[src/rtl/mem_resp_demux.sv]
// Routes memory read responses into one of three holding registers by a tag captured with the request.
// Optional response timeout compiled in with `define MEM_RESP_DEMUX_TIMEOUT_EN.
module mem_resp_demux #(
    parameter int WIDTH          = 32,
    parameter int TIMEOUT_CYCLES = 16
) (
    input  logic             clk,
    input  logic             rst,
    input  logic             req_valid,
    output logic             req_ready,
    input  logic [1:0]       req_sel,
    input  logic             rsp_valid,
    input  logic [WIDTH-1:0] rsp_data,
    output logic [WIDTH-1:0] out_a,
    output logic [WIDTH-1:0] out_b,
    output logic [WIDTH-1:0] out_c,
    output logic [2:0]       upd,
    output logic             busy,
    output logic             err
);

    // Handshake: a request is taken on a rising edge where req_valid && req_ready;
    // a response is taken on a rising edge where rsp_valid is high while waiting.
    typedef enum logic {
        IDLE = 1'b0,
        WAIT = 1'b1
    } state_t;

    state_t     state;
    state_t     state_nxt;
    logic [1:0] tag;
    logic       accept;
    logic       rsp_take;
    logic       timeout_hit;

    assign accept   = (state == IDLE) && req_valid;
    assign rsp_take = (state == WAIT) && rsp_valid;

`ifdef MEM_RESP_DEMUX_TIMEOUT_EN
    localparam int CW = (TIMEOUT_CYCLES > 1) ? $clog2(TIMEOUT_CYCLES) : 1;

    logic [CW-1:0] cnt;

    // A response arriving on the expiry cycle takes priority over the abort.
    assign timeout_hit = (state == WAIT) && !rsp_valid &&
                         (cnt == CW'(TIMEOUT_CYCLES - 1));

    always_ff @(posedge clk) begin
        if (rst) begin
            cnt <= '0;
        end else if (accept) begin
            cnt <= '0;
        end else if ((state == WAIT) && !rsp_valid && !timeout_hit) begin
            cnt <= cnt + 1'b1;
        end
    end
`else
    // No abort path: the parameter is only referenced to keep one interface for both builds.
    assign timeout_hit = (TIMEOUT_CYCLES < 0);
`endif

    always_ff @(posedge clk) begin
        if (rst) begin
            state <= IDLE;
        end else begin
            state <= state_nxt;
        end
    end

    always_comb begin
        state_nxt = state;
        case (state)
            IDLE: if (req_valid) state_nxt = WAIT;
            WAIT: if (rsp_valid || timeout_hit) state_nxt = IDLE;
            default: state_nxt = IDLE;
        endcase
    end

    always_comb begin
        req_ready = 1'b0;
        busy      = 1'b0;
        case (state)
            IDLE: req_ready = 1'b1;
            WAIT: busy      = 1'b1;
            default: req_ready = 1'b0;
        endcase
    end

    always_ff @(posedge clk) begin
        if (rst) begin
            tag <= 2'b00;
        end else if (accept) begin
            tag <= req_sel;
        end
    end

    // Tag 2'b11 consumes the response without touching any holding register.
    always_ff @(posedge clk) begin
        if (rst) begin
            out_a <= '0;
            out_b <= '0;
            out_c <= '0;
            upd   <= 3'b000;
            err   <= 1'b0;
        end else begin
            upd <= 3'b000;
            err <= timeout_hit;
            if (rsp_take) begin
                case (tag)
                    2'b00: begin out_a <= rsp_data; upd <= 3'b001; end
                    2'b01: begin out_b <= rsp_data; upd <= 3'b010; end
                    2'b10: begin out_c <= rsp_data; upd <= 3'b100; end
                    default: upd <= 3'b000;
                endcase
            end
        end
    end

endmodule

[config.mk]
export PLATFORM = ihp-sg13g2
export DESIGN_NAME = mem_resp_demux
export DESIGN_NICKNAME = d
export VERILOG_FILES = /design/src/rtl/mem_resp_demux.sv
export SDC_FILE = /design/constraint.sdc
export NUM_CORES = 1
export LEC_CHECK = 0
export BUFFER_PORTS_ARGS = -buffer_cell sg13g2_buf_4
export CAP_MARGIN = 25
export CORE_MARGIN = 20
export CORE_UTILIZATION = 35
export CTS_BUF_LIST = sg13g2_buf_8
export DETAILED_ROUTE_END_ITERATION = 8
export PLACE_DENSITY_LB_ADDON = 0.2
export SETUP_SLACK_MARGIN = 0.1
export SLEW_MARGIN = 20
export SYNTH_ARGS = -nofsm -noshare
export SYNTH_HDL_FRONTEND = slang
export SYNTH_SLANG_ARGS = --single-unit
[constraint.sdc]
create_clock -name clk -period 1 [get_ports clk]
set_input_delay 0.1 -clock clk [delete_from_list [all_inputs] [get_ports clk]]
set_output_delay 0.1 -clock clk [all_outputs]
set_load 0.05 [all_outputs]
[ihp-sg13g2_excerpts/config.mk]
# Excerpt of ihp-sg13g2/config.mk
# A value set with ?= is a default, which the design's own settings replace.
export DONT_USE_CELLS += \
sg13g2_lgcp_1 \
sg13g2_sighold \
sg13g2_slgcp_1 \
sg13g2_dfrbp_2
export CORE_MARGIN ?= 17.5
export PLACE_DENSITY ?= 0.65
export MIN_ROUTING_LAYER    ?= Metal2
export MAX_ROUTING_LAYER    ?= Metal5
[ihp-sg13g2_excerpts/tech.lef]
# Excerpt of ihp-sg13g2/lef/sg13g2_tech.lef
LAYER Metal2
  TYPE ROUTING ;
  DIRECTION VERTICAL ;
  PITCH 0.48 ;
  WIDTH 0.20 ;
END Metal2
LAYER Metal3
  TYPE ROUTING ;
  DIRECTION HORIZONTAL ;
  PITCH 0.42 ;
  WIDTH 0.20 ;
END Metal3
LAYER Metal4
  TYPE ROUTING ;
  DIRECTION VERTICAL ;
  PITCH 0.48 ;
  WIDTH 0.20 ;
END Metal4
LAYER Metal5
  TYPE ROUTING ;
  DIRECTION HORIZONTAL ;
  PITCH 0.42 ;
  WIDTH 0.20 ;
END Metal5
# Excerpt of ihp-sg13g2/lef/sg13g2_stdcell.lef
SITE CoreSite
  CLASS CORE ;
  SIZE 0.48 BY 3.78 ;
END CoreSite
[ihp-sg13g2_excerpts/setRC.tcl]
# Excerpt of ihp-sg13g2/setRC.tcl
# Resistance in kohm and capacitance in pF, per um of wire. Final timing uses extracted values instead.
set_layer_rc -layer Metal2 -resistance 2.53519E-03 -capacitance 1.69121E-04
set_layer_rc -layer Metal3 -resistance 1.54329E-03 -capacitance 1.82832E-04
set_layer_rc -layer Metal4 -resistance 6.31424E-04 -capacitance 1.66454E-04
set_layer_rc -layer Metal5 -resistance 6.84051E-04 -capacitance 8.57431E-05
set_wire_rc -signal -resistance 2.07259E-03 -capacitance 1.73072E-04
set_wire_rc -clock -resistance 2.48603E-03 -capacitance 1.44812E-04
[ihp-sg13g2_excerpts/cells.lib]
/* Excerpt of the cell library that the flow read, with its values unchanged. It holds, for a
   selection of cell families, the type with the most instances after synthesis (run 1). It also
   covers part of the worst setup path after layout (run 1). Some of that path's arcs have their
   delay table, in full. Where several tables fit an arc's edges, the slowest sets its delay; tables
   that set no delay on this path are left out. Further tables are examples, with their first few
   index points only. Other cells, attributes and tables are omitted. */
/* ihp-sg13g2/lib/sg13g2_stdcell_typ_1p20V_25C.lib */
library (sg13g2_stdcell_typ_1p20V_25C) {
  delay_model : table_lookup;
  capacitive_load_unit (1,pf);
  leakage_power_unit : "1pW";
  time_unit : "1ns";
  voltage_unit : "1V";
  nom_temperature : 25;
  nom_voltage : 1.2;
  operating_conditions (sg13g2_stdcell_typ_1p20V_25C) {
    process : 1;
    temperature : 25;
    voltage : 1.2;
  }
  lu_table_template (TIMING_DELAY_7x7ds1) {
    variable_1 : input_net_transition;
    variable_2 : total_output_net_capacitance;
  }
  power_lut_template (passive_POWER_7x1ds1) {
    variable_1 : input_transition_time;
  }
  cell (sg13g2_dfrbpq_1) {
    area : 48.9888;
    cell_leakage_power : 510.516;
    pin (Q) {
      direction : "output";
      function : "IQ";
      max_capacitance : 0.3;
    }
    pin (CLK) {
      direction : "input";
      capacitance : 0.00276968;
      internal_power () {
        rise_power (passive_POWER_7x1ds1) {
          index_1 ("0.0186, 0.0966, 0.174");
          values ( \
            "0.0110468, 0.0106605, 0.0106869" \
          );
        }
      }
    }
    pin (D) {
      direction : "input";
      capacitance : 0.00141962;
    }
    pin (RESET_B) {
      direction : "input";
      capacitance : 0.00508666;
    }
    ff (IQ,IQN) {
      clear : "RESET_B'";
      clocked_on : "CLK";
      next_state : "D";
    }
  }
  cell (sg13g2_mux2_1) {
    area : 18.144;
    cell_leakage_power : 246.339;
    pin (X) {
      direction : "output";
      function : "(!S*A0)+(S*A1)";
      max_capacitance : 0.3;
    }
    pin (A0) {
      direction : "input";
      capacitance : 0.00278055;
    }
    pin (A1) {
      direction : "input";
      capacitance : 0.00288461;
    }
    pin (S) {
      direction : "input";
      capacitance : 0.00505031;
    }
  }
  cell (sg13g2_mux2_2) {
    area : 19.9584;
    pin (X) {
      direction : "output";
      function : "(!S*A0)+(S*A1)";
      max_capacitance : 0.6;
      timing () {
        related_pin : "S";
        timing_sense : negative_unate;
        timing_type : combinational;
        when : "(A0 * !A1)";
        cell_fall (TIMING_DELAY_7x7ds1) {
          index_1 ("0.0186, 0.0966, 0.174, 0.3294, 0.6408, 1.263, 2.5074");
          index_2 ("0.001, 0.0468, 0.078, 0.1296, 0.216, 0.36, 0.6");
          values ( \
            "0.15996, 0.238554, 0.27659, 0.335951, 0.43254, 0.592519, 0.858846", \
            "0.193317, 0.272163, 0.310003, 0.369416, 0.466192, 0.626262, 0.892759", \
            "0.214624, 0.293276, 0.331283, 0.390525, 0.48729, 0.647503, 0.913652", \
            "0.245266, 0.323874, 0.36169, 0.42102, 0.517797, 0.677954, 0.944068", \
            "0.28999, 0.36845, 0.406695, 0.465923, 0.56268, 0.722743, 0.98889", \
            "0.352524, 0.431608, 0.469421, 0.528779, 0.62552, 0.785975, 1.05203", \
            "0.437078, 0.517357, 0.555379, 0.61486, 0.71183, 0.872073, 1.13843" \
          );
        }
      }
    }
    pin (A0) {
      direction : "input";
      capacitance : 0.00277208;
    }
    pin (A1) {
      direction : "input";
      capacitance : 0.00287527;
    }
    pin (S) {
      direction : "input";
      capacitance : 0.00504218;
    }
  }
  cell (sg13g2_nand2_2) {
    area : 10.8864;
    pin (Y) {
      direction : "output";
      function : "!(A*B)";
      max_capacitance : 0.6;
      timing () {
        related_pin : "B";
        timing_sense : negative_unate;
        timing_type : combinational;
        cell_fall (TIMING_DELAY_7x7ds1) {
          index_1 ("0.0186, 0.0966, 0.174, 0.3294, 0.6408, 1.263, 2.5074");
          index_2 ("0.001, 0.0468, 0.078, 0.1296, 0.216, 0.36, 0.6");
          values ( \
            "0.0335398, 0.133185, 0.199677, 0.309473, 0.493418, 0.799786, 1.31017", \
            "0.0573555, 0.170153, 0.237361, 0.347459, 0.53152, 0.838136, 1.34871", \
            "0.0707263, 0.201703, 0.271956, 0.383336, 0.567648, 0.874229, 1.38559", \
            "0.0874377, 0.253501, 0.332187, 0.450887, 0.638709, 0.946017, 1.45676", \
            "0.109149, 0.33448, 0.431088, 0.567201, 0.771483, 1.08904, 1.60204", \
            "0.141235, 0.454795, 0.580609, 0.752435, 0.993675, 1.34648, 1.8855", \
            "0.190172, 0.620193, 0.797667, 1.02807, 1.33693, 1.76615, 2.37824" \
          );
        }
      }
    }
    pin (A) {
      direction : "input";
      capacitance : 0.00559162;
    }
    pin (B) {
      direction : "input";
      capacitance : 0.00571313;
    }
  }
  cell (sg13g2_nor2b_1) {
    area : 9.072;
    cell_leakage_power : 130.258;
    pin (Y) {
      direction : "output";
      function : "!(A+!B_N)";
      max_capacitance : 0.3;
    }
    pin (A) {
      direction : "input";
      capacitance : 0.00292348;
    }
    pin (B_N) {
      direction : "input";
      capacitance : 0.00226593;
    }
  }
}
# Word-level counts from Yosys, hierarchy flattened

Index checks and enable logic that the tools add are counted.
Widths: inputs -> output; s select.

Flip-flop bits (word level): 102
Input port bits: 38
Output and inout port bits: 102
Word-level logic and storage cells: 23

Equal/unequal tests: 2
Multiplexer cells: 6
Bitwise operators: 2
Reduce and logical (&&, ||, !) cells: 7

Operators by type and width:

| cell               | count |
|---|---|
| $pmux 3 s3         | 1 |
| $reduce_and 2->1   | 3 |
| $mux 1             | 4 |
| $eq 2x1->1 const B | 1 |
| $eq 2x2->1 const B | 1 |
| $logic_and 1x1->1  | 2 |
| $logic_not 2->1    | 1 |
| $not 1->1          | 2 |
| $pmux 1 s2         | 1 |
| $reduce_or 2->1    | 1 |

# Depth between registers and ports, before layout

Gate-level depths: netlist (run 1).

Word-level depth: 3
Depth in mapped cells: 5
Mapped depth without buffers: 3

# Least setup slack after synthesis (run 1)

No wires, ideal clock.

Path kind: flip-flop to flip-flop
Start point: reg state
End point: reg out_a[0]
Arrival time: 1.001 ns
Data required time: 0.878 ns
Setup slack: -0.123 ns
Cell stages (with the launch flop): 5
Path buffers: 1
Clock period less this slack: 1.123 ns
Path through: dfrbpq_1 -> nand2_2 -> nor3_2 -> buf_8 -> mux2_1

Longest elaborated chain between the ends: 2

Ends and longest elaborated chain:

| element                    | line | source |
|---|---|---|
| start: declaration         | 29   | `state_t state;` |
| start signal: assignment   | 66   | `state <= state_nxt;` |
| $logic_and 1x1->1          | 37   | `assign rsp_take = (state == WAIT) && rsp_valid;` |
| $reduce_and 2->1 (no line) | -    |  |
| end signal: assignment     | 100  | `out_a <= '0;` |
| end signal: assignment     | 110  | `2'b00: begin out_a <= rsp_data; upd <= 3'b001; end` |
| end: declaration           | 14   | `output logic [WIDTH-1:0] out_a,` |

No other way between the ends.
A chain may end at the register's enable or synchronous reset.

# Worst setup path in the final report (run 1)

Start point: reg state
End point: reg out_a[19]

The elaborated chain is that of the path after synthesis.

# The excerpt's cells in the synthesized netlist (run 1)

Instances and area:

| cell type                     | count | area (µm²) |
|---|---|---|
| nor2b_1                       | 130   | 1,179.4 |
| dfrbpq_1                      | 102   | 4,996.9 |
| mux2_1                        | 93    | 1,687.4 |
| mux2_2                        | 3     | 59.9 |
| nand2_2                       | 1     | 10.9 |
| types not in the excerpt (14) | 45    | 442.7 |
| all cells                     | 374   | 8,377.1 |

# Worst setup path after layout (run 1), arc by arc

With extracted wires. A load is pins plus wire; the timer also models wire resistance, so a delay can differ from the table's value at that load.

Path kind: flip-flop to flip-flop
Launch clock arrival: 0.2344 ns

Arcs:

| cell type | arc      | edge in and out | wire delay to the input (ns) | input transition (ns) | load capacitance (pF) | arc delay (ns) | output arrival (ns) |
|---|---|---|---|---|---|---|---|
| dfrbpq_2  | CLK -> Q | rise -> rise    | 0.0000                       | 0.0308                | 0.0172                | 0.1986         | 0.4330 |
| nand2_2   | B -> Y   | rise -> fall    | 0.0003                       | 0.0476                | 0.0109                | 0.0650         | 0.4983 |
| nor3_2    | B -> Y   | fall -> rise    | 0.0002                       | 0.0452                | 0.0196                | 0.1569         | 0.6553 |
| buf_8     | A -> X   | rise -> rise    | 0.0002                       | 0.1534                | 0.0667                | 0.1374         | 0.7929 |
| buf_8     | A -> X   | rise -> rise    | 0.0026                       | 0.0498                | 0.0124                | 0.0755         | 0.8709 |
| mux2_2    | S -> X   | rise -> fall    | 0.0001                       | 0.0212                | 0.0034                | 0.1651         | 1.0361 |

Arrival time: 1.0362 ns
Data required time: 1.1204 ns
Setup slack: 0.0842 ns

==> results of run 1 <==
-- per-layer routing --
layer   vias to the layer above  part of all wire [%]  routed length (um)
Metal5                        -                     0                   0
Metal4                        0                  0.34                  59
Metal3                       14                    46                8060
Metal2                     1409                    53                9230
Metal1                     1810                     -                   -
-- path summary, 6_finish.rpt --
| kind | from | endpoint | slack (ns) | depth (start not counted) |
|---|---|---|---|---|
| max | state$_SDFF_PP0_ | out_a[19]$_SDFFE_PP0P_ | 0.08 | 5 |
| min | req_sel[1] | tag[1]$_SDFFE_PP0P_ | 0.03 | 3 |
| max reg2reg | state$_SDFF_PP0_ | out_a[19]$_SDFFE_PP0P_ | 0.08 | 5 |
| min reg2reg | out_a[16]$_SDFFE_PP0P_ | out_a[16]$_SDFFE_PP0P_ | 0.39 | 2 |
-- cell families after synthesis --
family	Yosys count	share of synthesized area (%)
AND/OR/NAND/NOR	141	15.4
flip-flops	102	59.6
multiplexers	96	20.9
other	2	0.173
AO/OA/AOI/OAI	3	0.325
buffers and inverters	30	3.64
-- placed cells by master, fill, tap and decap left out, types with 2 or more instances in the layout --
cell      instances
buf_16            8
dfrbpq_1         99
buf_1            26
buf_8            35
mux2_2            3
nor2_1            3
inv_1            12
tiehi           102
nand2b_1          2
dfrbpq_2          3
nor2b_1         130
mux2_1           93
buf_4           139
buf_2            12
a21oi_1           3
nand2_1           2
-- report_power, final --
group	switching (uW)	internal (uW)	total, uW
Combinational	339	338	677
Sequential	27.8	5610	5640
Clock	1020	1270	2290
-- state kept, by name, indices dropped and copies added, names as in the netlist --
register  count
out_a        32
out_b        32
out_c        32
upd           3
tag           2
state         1
-- metrics by stage --
stage | power [uW] | hold WS [ns] | setup WS (ns)
2_1_floorplan | 6070 | 0.206 | -0.0372
3_3_place_gp | 6310 | 0.279 | 0.0381
3_5_place_dp | 6320 | 0.280 | 0.0241
4_1_cts | 8640 | 0.0151 | 0.0755
5_1_grt | 8890 | 0.00918 | 0.0333
6_report | 8610 | 0.0325 | 0.0842
-- worst reg2reg max path, delay by kind of cell, from the launching register on --
kind | cells | stage delay [ns]
buffers and inverters | 2 | 0.22
and+or+nand+nor | 2 | 0.23
DFF | 1 | 0.20
muxes | 1 | 0.17
-- cell type report --
type / count / area, um2
Sequential cell: 102 / 5000
Fill cell: 1286 / 10900
Clock inverter: 10 / 54.4
Clock buffer: 17 / 401
Timing Repair Buffer: 203 / 3100
Multi-Input combinational cell: 240 / 3060
Tie cell: 103 / 748
Inverter: 3 / 18.1
-- what timing repair did --
action	CTS	global route
resized for setup	17	29
setup buffers	10	5
pin swaps	3	3
endpoints found under the setup margin	79	93
==> results.toml, run 1 <==
[logic_synthesis]
yosysUniqueCellTypes = 19
yosysSeqAreaShare_pct = 59.6
synth_cells = 374
synth_ff_type = "dfrbpq_1"
synth_common_cells = "nor2b_1 (130), dfrbpq_1 (102), mux2_1 (93)"
yosys_warnings = 1
synth.area.top_cells = "dfrbpq_1 (60%), mux2_1 (20%), nor2b_1 (14%), buf_1 (1.0%), buf_2 (0.87%)"
syn_area_um2 = 8380
synth_seq_cells = 102
syn_avg_cell_area_um2 = 22.4
synth_area_leader_cell = "dfrbpq_1"
yosysMostFrequentCell = "nor2b_1"
yosysTopAreaCellShare_pct = 59.6

[floorplan]
die_x_um = 195
coreArea_um2 = 23300
rows = 40
initial_core_util_pct = 36.0
die_h_um = 195
die_area_um2 = 37900
nWellTaps = 0
ios = 140

[detailed_routing]
drt_iter0_drc = 90
antenna_left = 0
vias = 3233
drc = 0
first_pass_iters = 4
vias_per_cell = 4.77
wire_per_inst_um = 25.6
wl_um = 17400

[cells_and_area]
syn2layout_area_growth_pct = 47.9
drive_gt1_share_pct = 30.1
finalNonFillerCells = 678
final_area_um2 = 12400
final_nets = 708
n_antenna_cell = 0
post-route-util_pct = 53.2

[cts]
cts.path.max_buffers = 2
cts_tree = "done"
ctsHoldBuffers = 0
cts.htree.levels = 4
cts_sinks = 102
path_clk_slew_ns = 0.03
clk-insertion-delay-late_ns = 0.24
cts_root_buf = "buf_8"
cts_buffers = 17

[grt]
grt_pass1_wl_um = 26700
grt_pass1_vias = 3740
grt_overflow = 0
grt_util_metal4_pct = 0
grt_use_total_pct = 6.33
grt_max_degree = 17
grt_busiest_layer = "Metal2"
grt_antenna_before_repair = 0
use_metal2_pct = 15.1
grtUsagemetal3_pct = 10.7

[setup_path]
worstPathArrival_ns = 1.04
path_buf_inv = 2
worstSetupPathType = "reg -> reg"
crit_required_ns = 1.12
cpMostUsedCell = "buf_8"
critPathCaptureType = "flip-flop"
path_max_fanout = 6
path_cells = "nand2_2 -> nor3_2 -> buf_8 -> buf_8 -> mux2_2"
slowest_stage = "dfrbpq_2"
crit_path_start_kind = "flip-flop"
critical_path.max_stage_delay_ns = 0.20
crit_family = "buffers and inverters"

[sta]
drv_fanout = 1
fmax_mhz = 1090
slew_violations = 0
hold_viol = 0
setup_viol = 0
tns_ns = 0
slew_headroom_pct = 93.1
post-route-min-period_ns = 0.916
fin_skew_ns = 0.00384
tightest_slew_ns = 0.172
period_share_pct = 91.6
rsz0062_at_grt = "true"

[power_and_ir_drop]
power.density_nw_per_um2 = 695
irDropWorstVdd_mv = 24.2
leakage_uw = 0.779

[hold_path]
hp-class = "in -> reg"

[run_status]
violations = "fanout limit"
status = "finished with violations"

[place]
place_area_um2 = 11300
place_hpwl_um = 13900
routabilityCongestion = 0.553
place_inst = 636
io_buffers = 138

[flow_run]
maxCapViolCount = 0
(Power assumes the default switching activity.)
==> run 2: changes to the inputs <==
Settings changed: CTS_CLUSTER_SIZE set to 4, MAX_ROUTING_LAYER set to Metal4.
==> run 2 against run 1 <==
  * The run still ends with fanout limit unresolved
  * Hold slack better by 0.0015 ns
  * Clock power hardly changed
  * Die area stayed put
  * Global-route usage is 2.5 points higher
  * Power hardly changed
  * Non-clock buffer count stayed put
  * Combinational power hardly changed
  * Worst setup slack better by 0.0033 ns
  * Routed wire length is 0.22% lower
  * Count of clock-buffer cells in the layout stayed put
  * Register-to-register slack hardly changed
==> results.toml, run 2 (same netlist as run 1, synthesis figures left out) <==
[cts]
clk-insertion-delay-late_ns = 0.24
cts.htree.levels = 4
cts_buffers = 17
cts_root_buf = "buf_8"
ctsHoldBuffers = 0
cts_sinks = 102
cts.path.max_buffers = 2
cts_tree = "done"
path_clk_slew_ns = 0.03

[grt]
grt_max_degree = 17
grt_antenna_before_repair = 0
grt_pass1_wl_um = 26800
grt_use_total_pct = 8.79
grt_overflow = 0
grt_pass1_vias = 3758

[power_and_ir_drop]
irDropWorstVdd_mv = 24.1
leakage_uw = 0.780
combPwrFrac_pct = 7.9
seqPwrFrac_pct = 65.6
swShare_pct = 16.0
p_int_uw = 7220
power.density_nw_per_um2 = 695
clockPowerShare_pct = 26.6
power_switching_uw = 1380

[floorplan]
coreArea_um2 = 23300
nWellTaps = 0
rows = 40
initial_core_util_pct = 36.0
die_h_um = 195
ios = 140
die_x_um = 195
die_area_um2 = 37900

[setup_path]
r2r_start = "state$_SDFF_PP0_"
worstSetupPathType = "reg -> reg"
critical_path.max_stage_delay_ns = 0.20
path_max_fanout = 6
crit_required_ns = 1.12
crit_path_start_kind = "flip-flop"
worstPathArrival_ns = 1.03
r2r_cells = 5
critPathCaptureType = "flip-flop"
path_cells = "nand2_2 -> nor3_2 -> buf_8 -> buf_8 -> mux2_2"
r2r_setup_slack_ns = 0.09
cpMostUsedCell = "buf_8"
r2r-end = "out_a[19]$_SDFFE_PP0P_"
slowest_stage = "dfrbpq_2"

[detailed_routing]
metal3_length_um = 8070
route.metal4.wl_um = 99
vias_per_cell = 4.76
wl_um = 17300
vias = 3229
drt_iter0_drc = 84
first_pass_iters = 4
antenna_left = 0
wire_per_inst_um = 25.5
wl_metal2_um = 9150
drc = 0

[flow_run]
maxCapViolCount = 0

[hold_path]
holdPathEnd = "tag[1]$_SDFFE_PP0P_"
min_path_cells = 3
hp-class = "in -> reg"
min-delay-start = "req_sel[1]"

[place]
place_hpwl_um = 13900
routabilityCongestion = 0.691
place_inst = 636
io_buffers = 138

[cells_and_area]
final_common_cell = "buf_4"
reg_top3 = "out_a x32, out_b x32, out_c x32"
layout_common_cells = "buf_4 (139), nor2b_1 (130), tiehi (102)"
n_antenna_cell = 0
syn2layout_area_growth_pct = 47.8
final_nets = 708
finalNonFillerCells = 678
post-route-util_pct = 53.1
drive_gt1_share_pct = 30.1

[sta]
slew_headroom_pct = 93.3
rsz0062_at_grt = "true"
hold_viol = 0
drv_fanout = 1
fin_skew_ns = 0.00438
period_share_pct = 91.3
setup_viol = 0
fmax_mhz = 1100
slew_violations = 0
post-route-min-period_ns = 0.913
tightest_slew_ns = 0.167

[run_status]
status = "finished with violations"
violations = "fanout limit"
## run 2: critical path: cells and delay by family, from the launching register on
family / cells / cell delay, ns
DFF: 1 / 0.20
and+or+nand+nor: 2 / 0.23
muxes: 1 / 0.16
buffers and inverters: 2 / 0.21
## run 2: worst max-delay path by stage
stage | endpoint | slack [ns] | from
6_report | out_a[19]$_SDFFE_PP0P_ | 0.09 | state$_SDFF_PP0_
2_1_floorplan | out_a[0]$_SDFFE_PP0P_ | -0.04 | state$_SDFF_PP0_
5_1_grt | out_a[21]$_SDFFE_PP0P_ | 0.03 | state$_SDFF_PP0_
4_1_cts | out_a[19]$_SDFFE_PP0P_ | 0.08 | state$_SDFF_PP0_
3_3_place_gp | out_b[14]$_SDFFE_PP0P_ | 0.04 | tag[1]$_SDFFE_PP0P_
3_5_place_dp | out_c[7]$_SDFFE_PP0P_ | 0.02 | tag[1]$_SDFFE_PP0P_
## run 2: area by class of cell
type	count	area, um2
Timing Repair Buffer	203	3100
Inverter	3	18.1
Fill cell	1285	10900
Tie cell	103	748
Sequential cell	102	5000
Multi-Input combinational cell	240	3060
Clock inverter	10	54.4
Clock buffer	17	401
## run 2: layer usage
| layer | up-vias | share of wire (%) | track usage [%] |
|---|---|---|---|
| Metal2 | 1395 | 53 | 15.1 |
| Metal1 | 1809 | - | - |
| Metal4 | 0 | 0.57 | 0 |
| Metal5 | - | 0 | - |
| Metal3 | 25 | 47 | 10.7 |
## run 2: power groups by stage
stage | Combinational (uW) | Sequential [uW] | Clock (uW)
after global routing | 726 | 5640 | 2520
final | 675 | 5640 | 2280
after detailed placement | 622 | 5700 | 0
after CTS | 641 | 5640 | 2360
after floorplan | 273 | 5790 | 0
after global placement | 619 | 5700 | 0
## run 2: repair_timing
action / CTS / global route
gates resized for setup: 17 / 29
pin swaps: 3 / 3
gates cloned: 0 / 0
setup buffers: 10 / 5
endpoints found under the setup margin: 79 / 93
## run 2: metrics by stage
| step | setup slack [ns] | hold slack [ns] | instance area, um2 | power [uW] | TNS [ns] |
|---|---|---|---|---|---|
| floorplan | -0.0372 | 0.206 | 9230 | 6070 | -1.06 |
| global placement | 0.0381 | 0.279 | 11300 | 6310 | 0 |
| detailed placement | 0.0241 | 0.280 | 11300 | 6320 | 0 |
| CTS | 0.0755 | 0.0151 | 12000 | 8640 | 0 |
| global route | 0.0341 | 0.00989 | 12400 | 8890 | 0 |
| finish | 0.0875 | 0.0340 | 12400 | 8600 | 0 |
==> run 3: changes to the inputs <==
Settings changed: GPL_TIMING_DRIVEN set to 0.
==> run 3 against run 2 <==
  * The run still ends with fanout limit unresolved
  * Power is 0.92% higher
  * Hold slack better by 0.0032 ns
  * Sequential share of layout area is 0.95 points lower
  * Non-clock buffer count is 4 higher
  * Critical path type unchanged
  * Largest cell class unchanged
==> results.toml, run 3 (same netlist as run 1, synthesis figures left out) <==
[power_and_ir_drop]
irDropWorstVdd_mv = 3.79
power.density_nw_per_um2 = 685
leakage_uw = 0.770

[setup_path]
worstSetupStartpoint = "state$_SDFF_PP0_"
critPathCaptureType = "flip-flop"
r2r_cells = 7
r2r-end = "out_a[5]$_SDFFE_PP0P_"
crit_path_start_kind = "flip-flop"
worstSetupPathType = "reg -> reg"
crit_required_ns = 1.12
r2r_start = "state$_SDFF_PP0_"
path_max_fanout = 4
r2r_setup_slack_ns = 0.04
worstPathArrival_ns = 1.08

[detailed_routing]
drc = 0
first_pass_iters = 4
vias_per_cell = 4.77
vias = 3278
wire_per_inst_um = 28.5
route.metal4.wl_um = 135
wl_metal2_um = 10600
top_layer = "Metal4"
antenna_left = 0
metal3_length_um = 8830
drt_iter0_drc = 92
wl_um = 19600

[place]
place_hpwl_um = 15800
dp_slack_ns = -0.503
io_buffers = 137
routabilityCongestion = 0.693

[cells_and_area]
syn2layout_area_growth_pct = 51.3
fill_cells = 1259
layout_common_cells = "buf_4 (139), nor2b_1 (129), tiehi (102)"
drive_gt1_share_pct = 29.7
final_nets = 712
final_common_cell = "buf_4"
n_antenna_cell = 0
multi_input_area_um2 = 3060
seq_area_um2 = 5000
reg_top3 = "out_a x32, out_b x32, out_c x32"

[sta]
layout_setup_ws_ns = 0.0410
hold_ws_ns = 0.0372
tns_ns = 0
tightest_slew_ns = 0.219
fmax_mhz = 1040
hold_viol = 0
slew_headroom_pct = 91.3
slew_violations = 0
fin_skew_ns = 0.0115
period_share_pct = 95.9
rsz0062_at_grt = "true"
post-route-min-period_ns = 0.959
setup_viol = 0
drv_fanout = 1

[run_status]
status = "finished with violations"
violations = "fanout limit"

[cts]
cts_tree = "done"
cts_buffers = 17
cts_root_buf = "buf_8"
cts.path.max_buffers = 2
path_clk_slew_ns = 0.03
cts_sinks = 102
cts.htree.levels = 4
clk-insertion-delay-late_ns = 0.24

[grt]
grt_pass1_vias = 3726
grt_overflow = 0
grt_max_degree = 17
grt_use_total_pct = 9.91
grt_antenna_before_repair = 0
grt_pass1_wl_um = 29300

[floorplan]
nWellTaps = 0
die_h_um = 195
die_x_um = 195
rows = 40
coreArea_um2 = 23300
initial_core_util_pct = 36.0
ios = 140
die_area_um2 = 37900

[hold_path]
holdPathEnd = "tag[0]$_SDFFE_PP0P_"
min_path_cells = 3
hp-class = "in -> reg"
min-delay-start = "req_sel[0]"

[flow_run]
maxCapViolCount = 0
==> run 3: cell types whose count changed in the layout (fill, tap and decap cells not counted) <==
cell     change
nor2b_1      -1
buf_8       -11
buf_2        -1
buf_1        +5
nor2b_2      +1
buf_16      +11
inv_1        +5
==> run 3: critical path, stage by stage (launching register included) <==
cell,delay [ns]
dfrbpq_2,0.19
nand2_2,0.05
buf_1,0.07
nor3_2,0.09
buf_8,0.12
buf_16,0.07
buf_1,0.09
mux2_1,0.17
==> run 3: per-layer routing <==
layer   up-vias  GRT usage, %
Metal1     1822             -
Metal2     1436          17.8
Metal5        -             -
Metal4        0             0
Metal3       20          11.5
==> run 3: repair_timing <==
| action | in CTS | in global routing |
|---|---|---|
| hold endpoints to repair | 0 | 0 |
| cloned | 0 | 0 |
| pin swaps | 3 | 2 |
| gates resized for setup | 53 | 13 |
| setup buffers | 14 | 6 |
| setup endpoints to repair | 94 | 85 |
| hold buffers | 0 | 0 |
==> run 3: worst max path at each step <==
| stage | slack (ns) | end | cells after the start |
|---|---|---|---|
| after detailed placement | -0.50 | out_a[16]$_SDFFE_PP0P_ | 5 |
| after global routing | 0.02 | out_a[29]$_SDFFE_PP0P_ | 7 |
| final | 0.04 | out_a[5]$_SDFFE_PP0P_ | 7 |
| after CTS | 0.03 | out_c[14]$_SDFFE_PP0P_ | 6 |
| after global placement | -0.15 | out_a[11]$_SDFFE_PP0P_ | 4 |
| after floorplan | -0.04 | out_a[0]$_SDFFE_PP0P_ | 4 |
==> run 3: metrics by stage <==
step           cell area, um2  utilization, %  cells  power (uW)
2_1_floorplan            9230               -    475        6070
3_3_place_gp            11200            48.2    612        6300
3_5_place_dp            11400            48.9    635        6330
4_1_cts                 12500            53.5    681        8720
5_1_grt                 12700            54.4    687        8940
6_report                12700            54.4    687        8680
==> run 3: area by class of cell <==
class / instances / area share [%]
plain buffers: 27 / 4.15
tie cells: 103 / 5.90
repair buffers: 180 / 22.4
clock buffers: 17 / 3.16
inverters: 3 / 0.143
flip-flops and latches: 102 / 39.5
multi-input cells: 240 / 24.2
clock inverters: 15 / 0.644
==> run 3: where the power goes <==
part           internal [uW]  switching [uW]  total [uW]
Sequential              5610            26.7        5640
Clock                   1290            1050        2340
Combinational            344             359         703
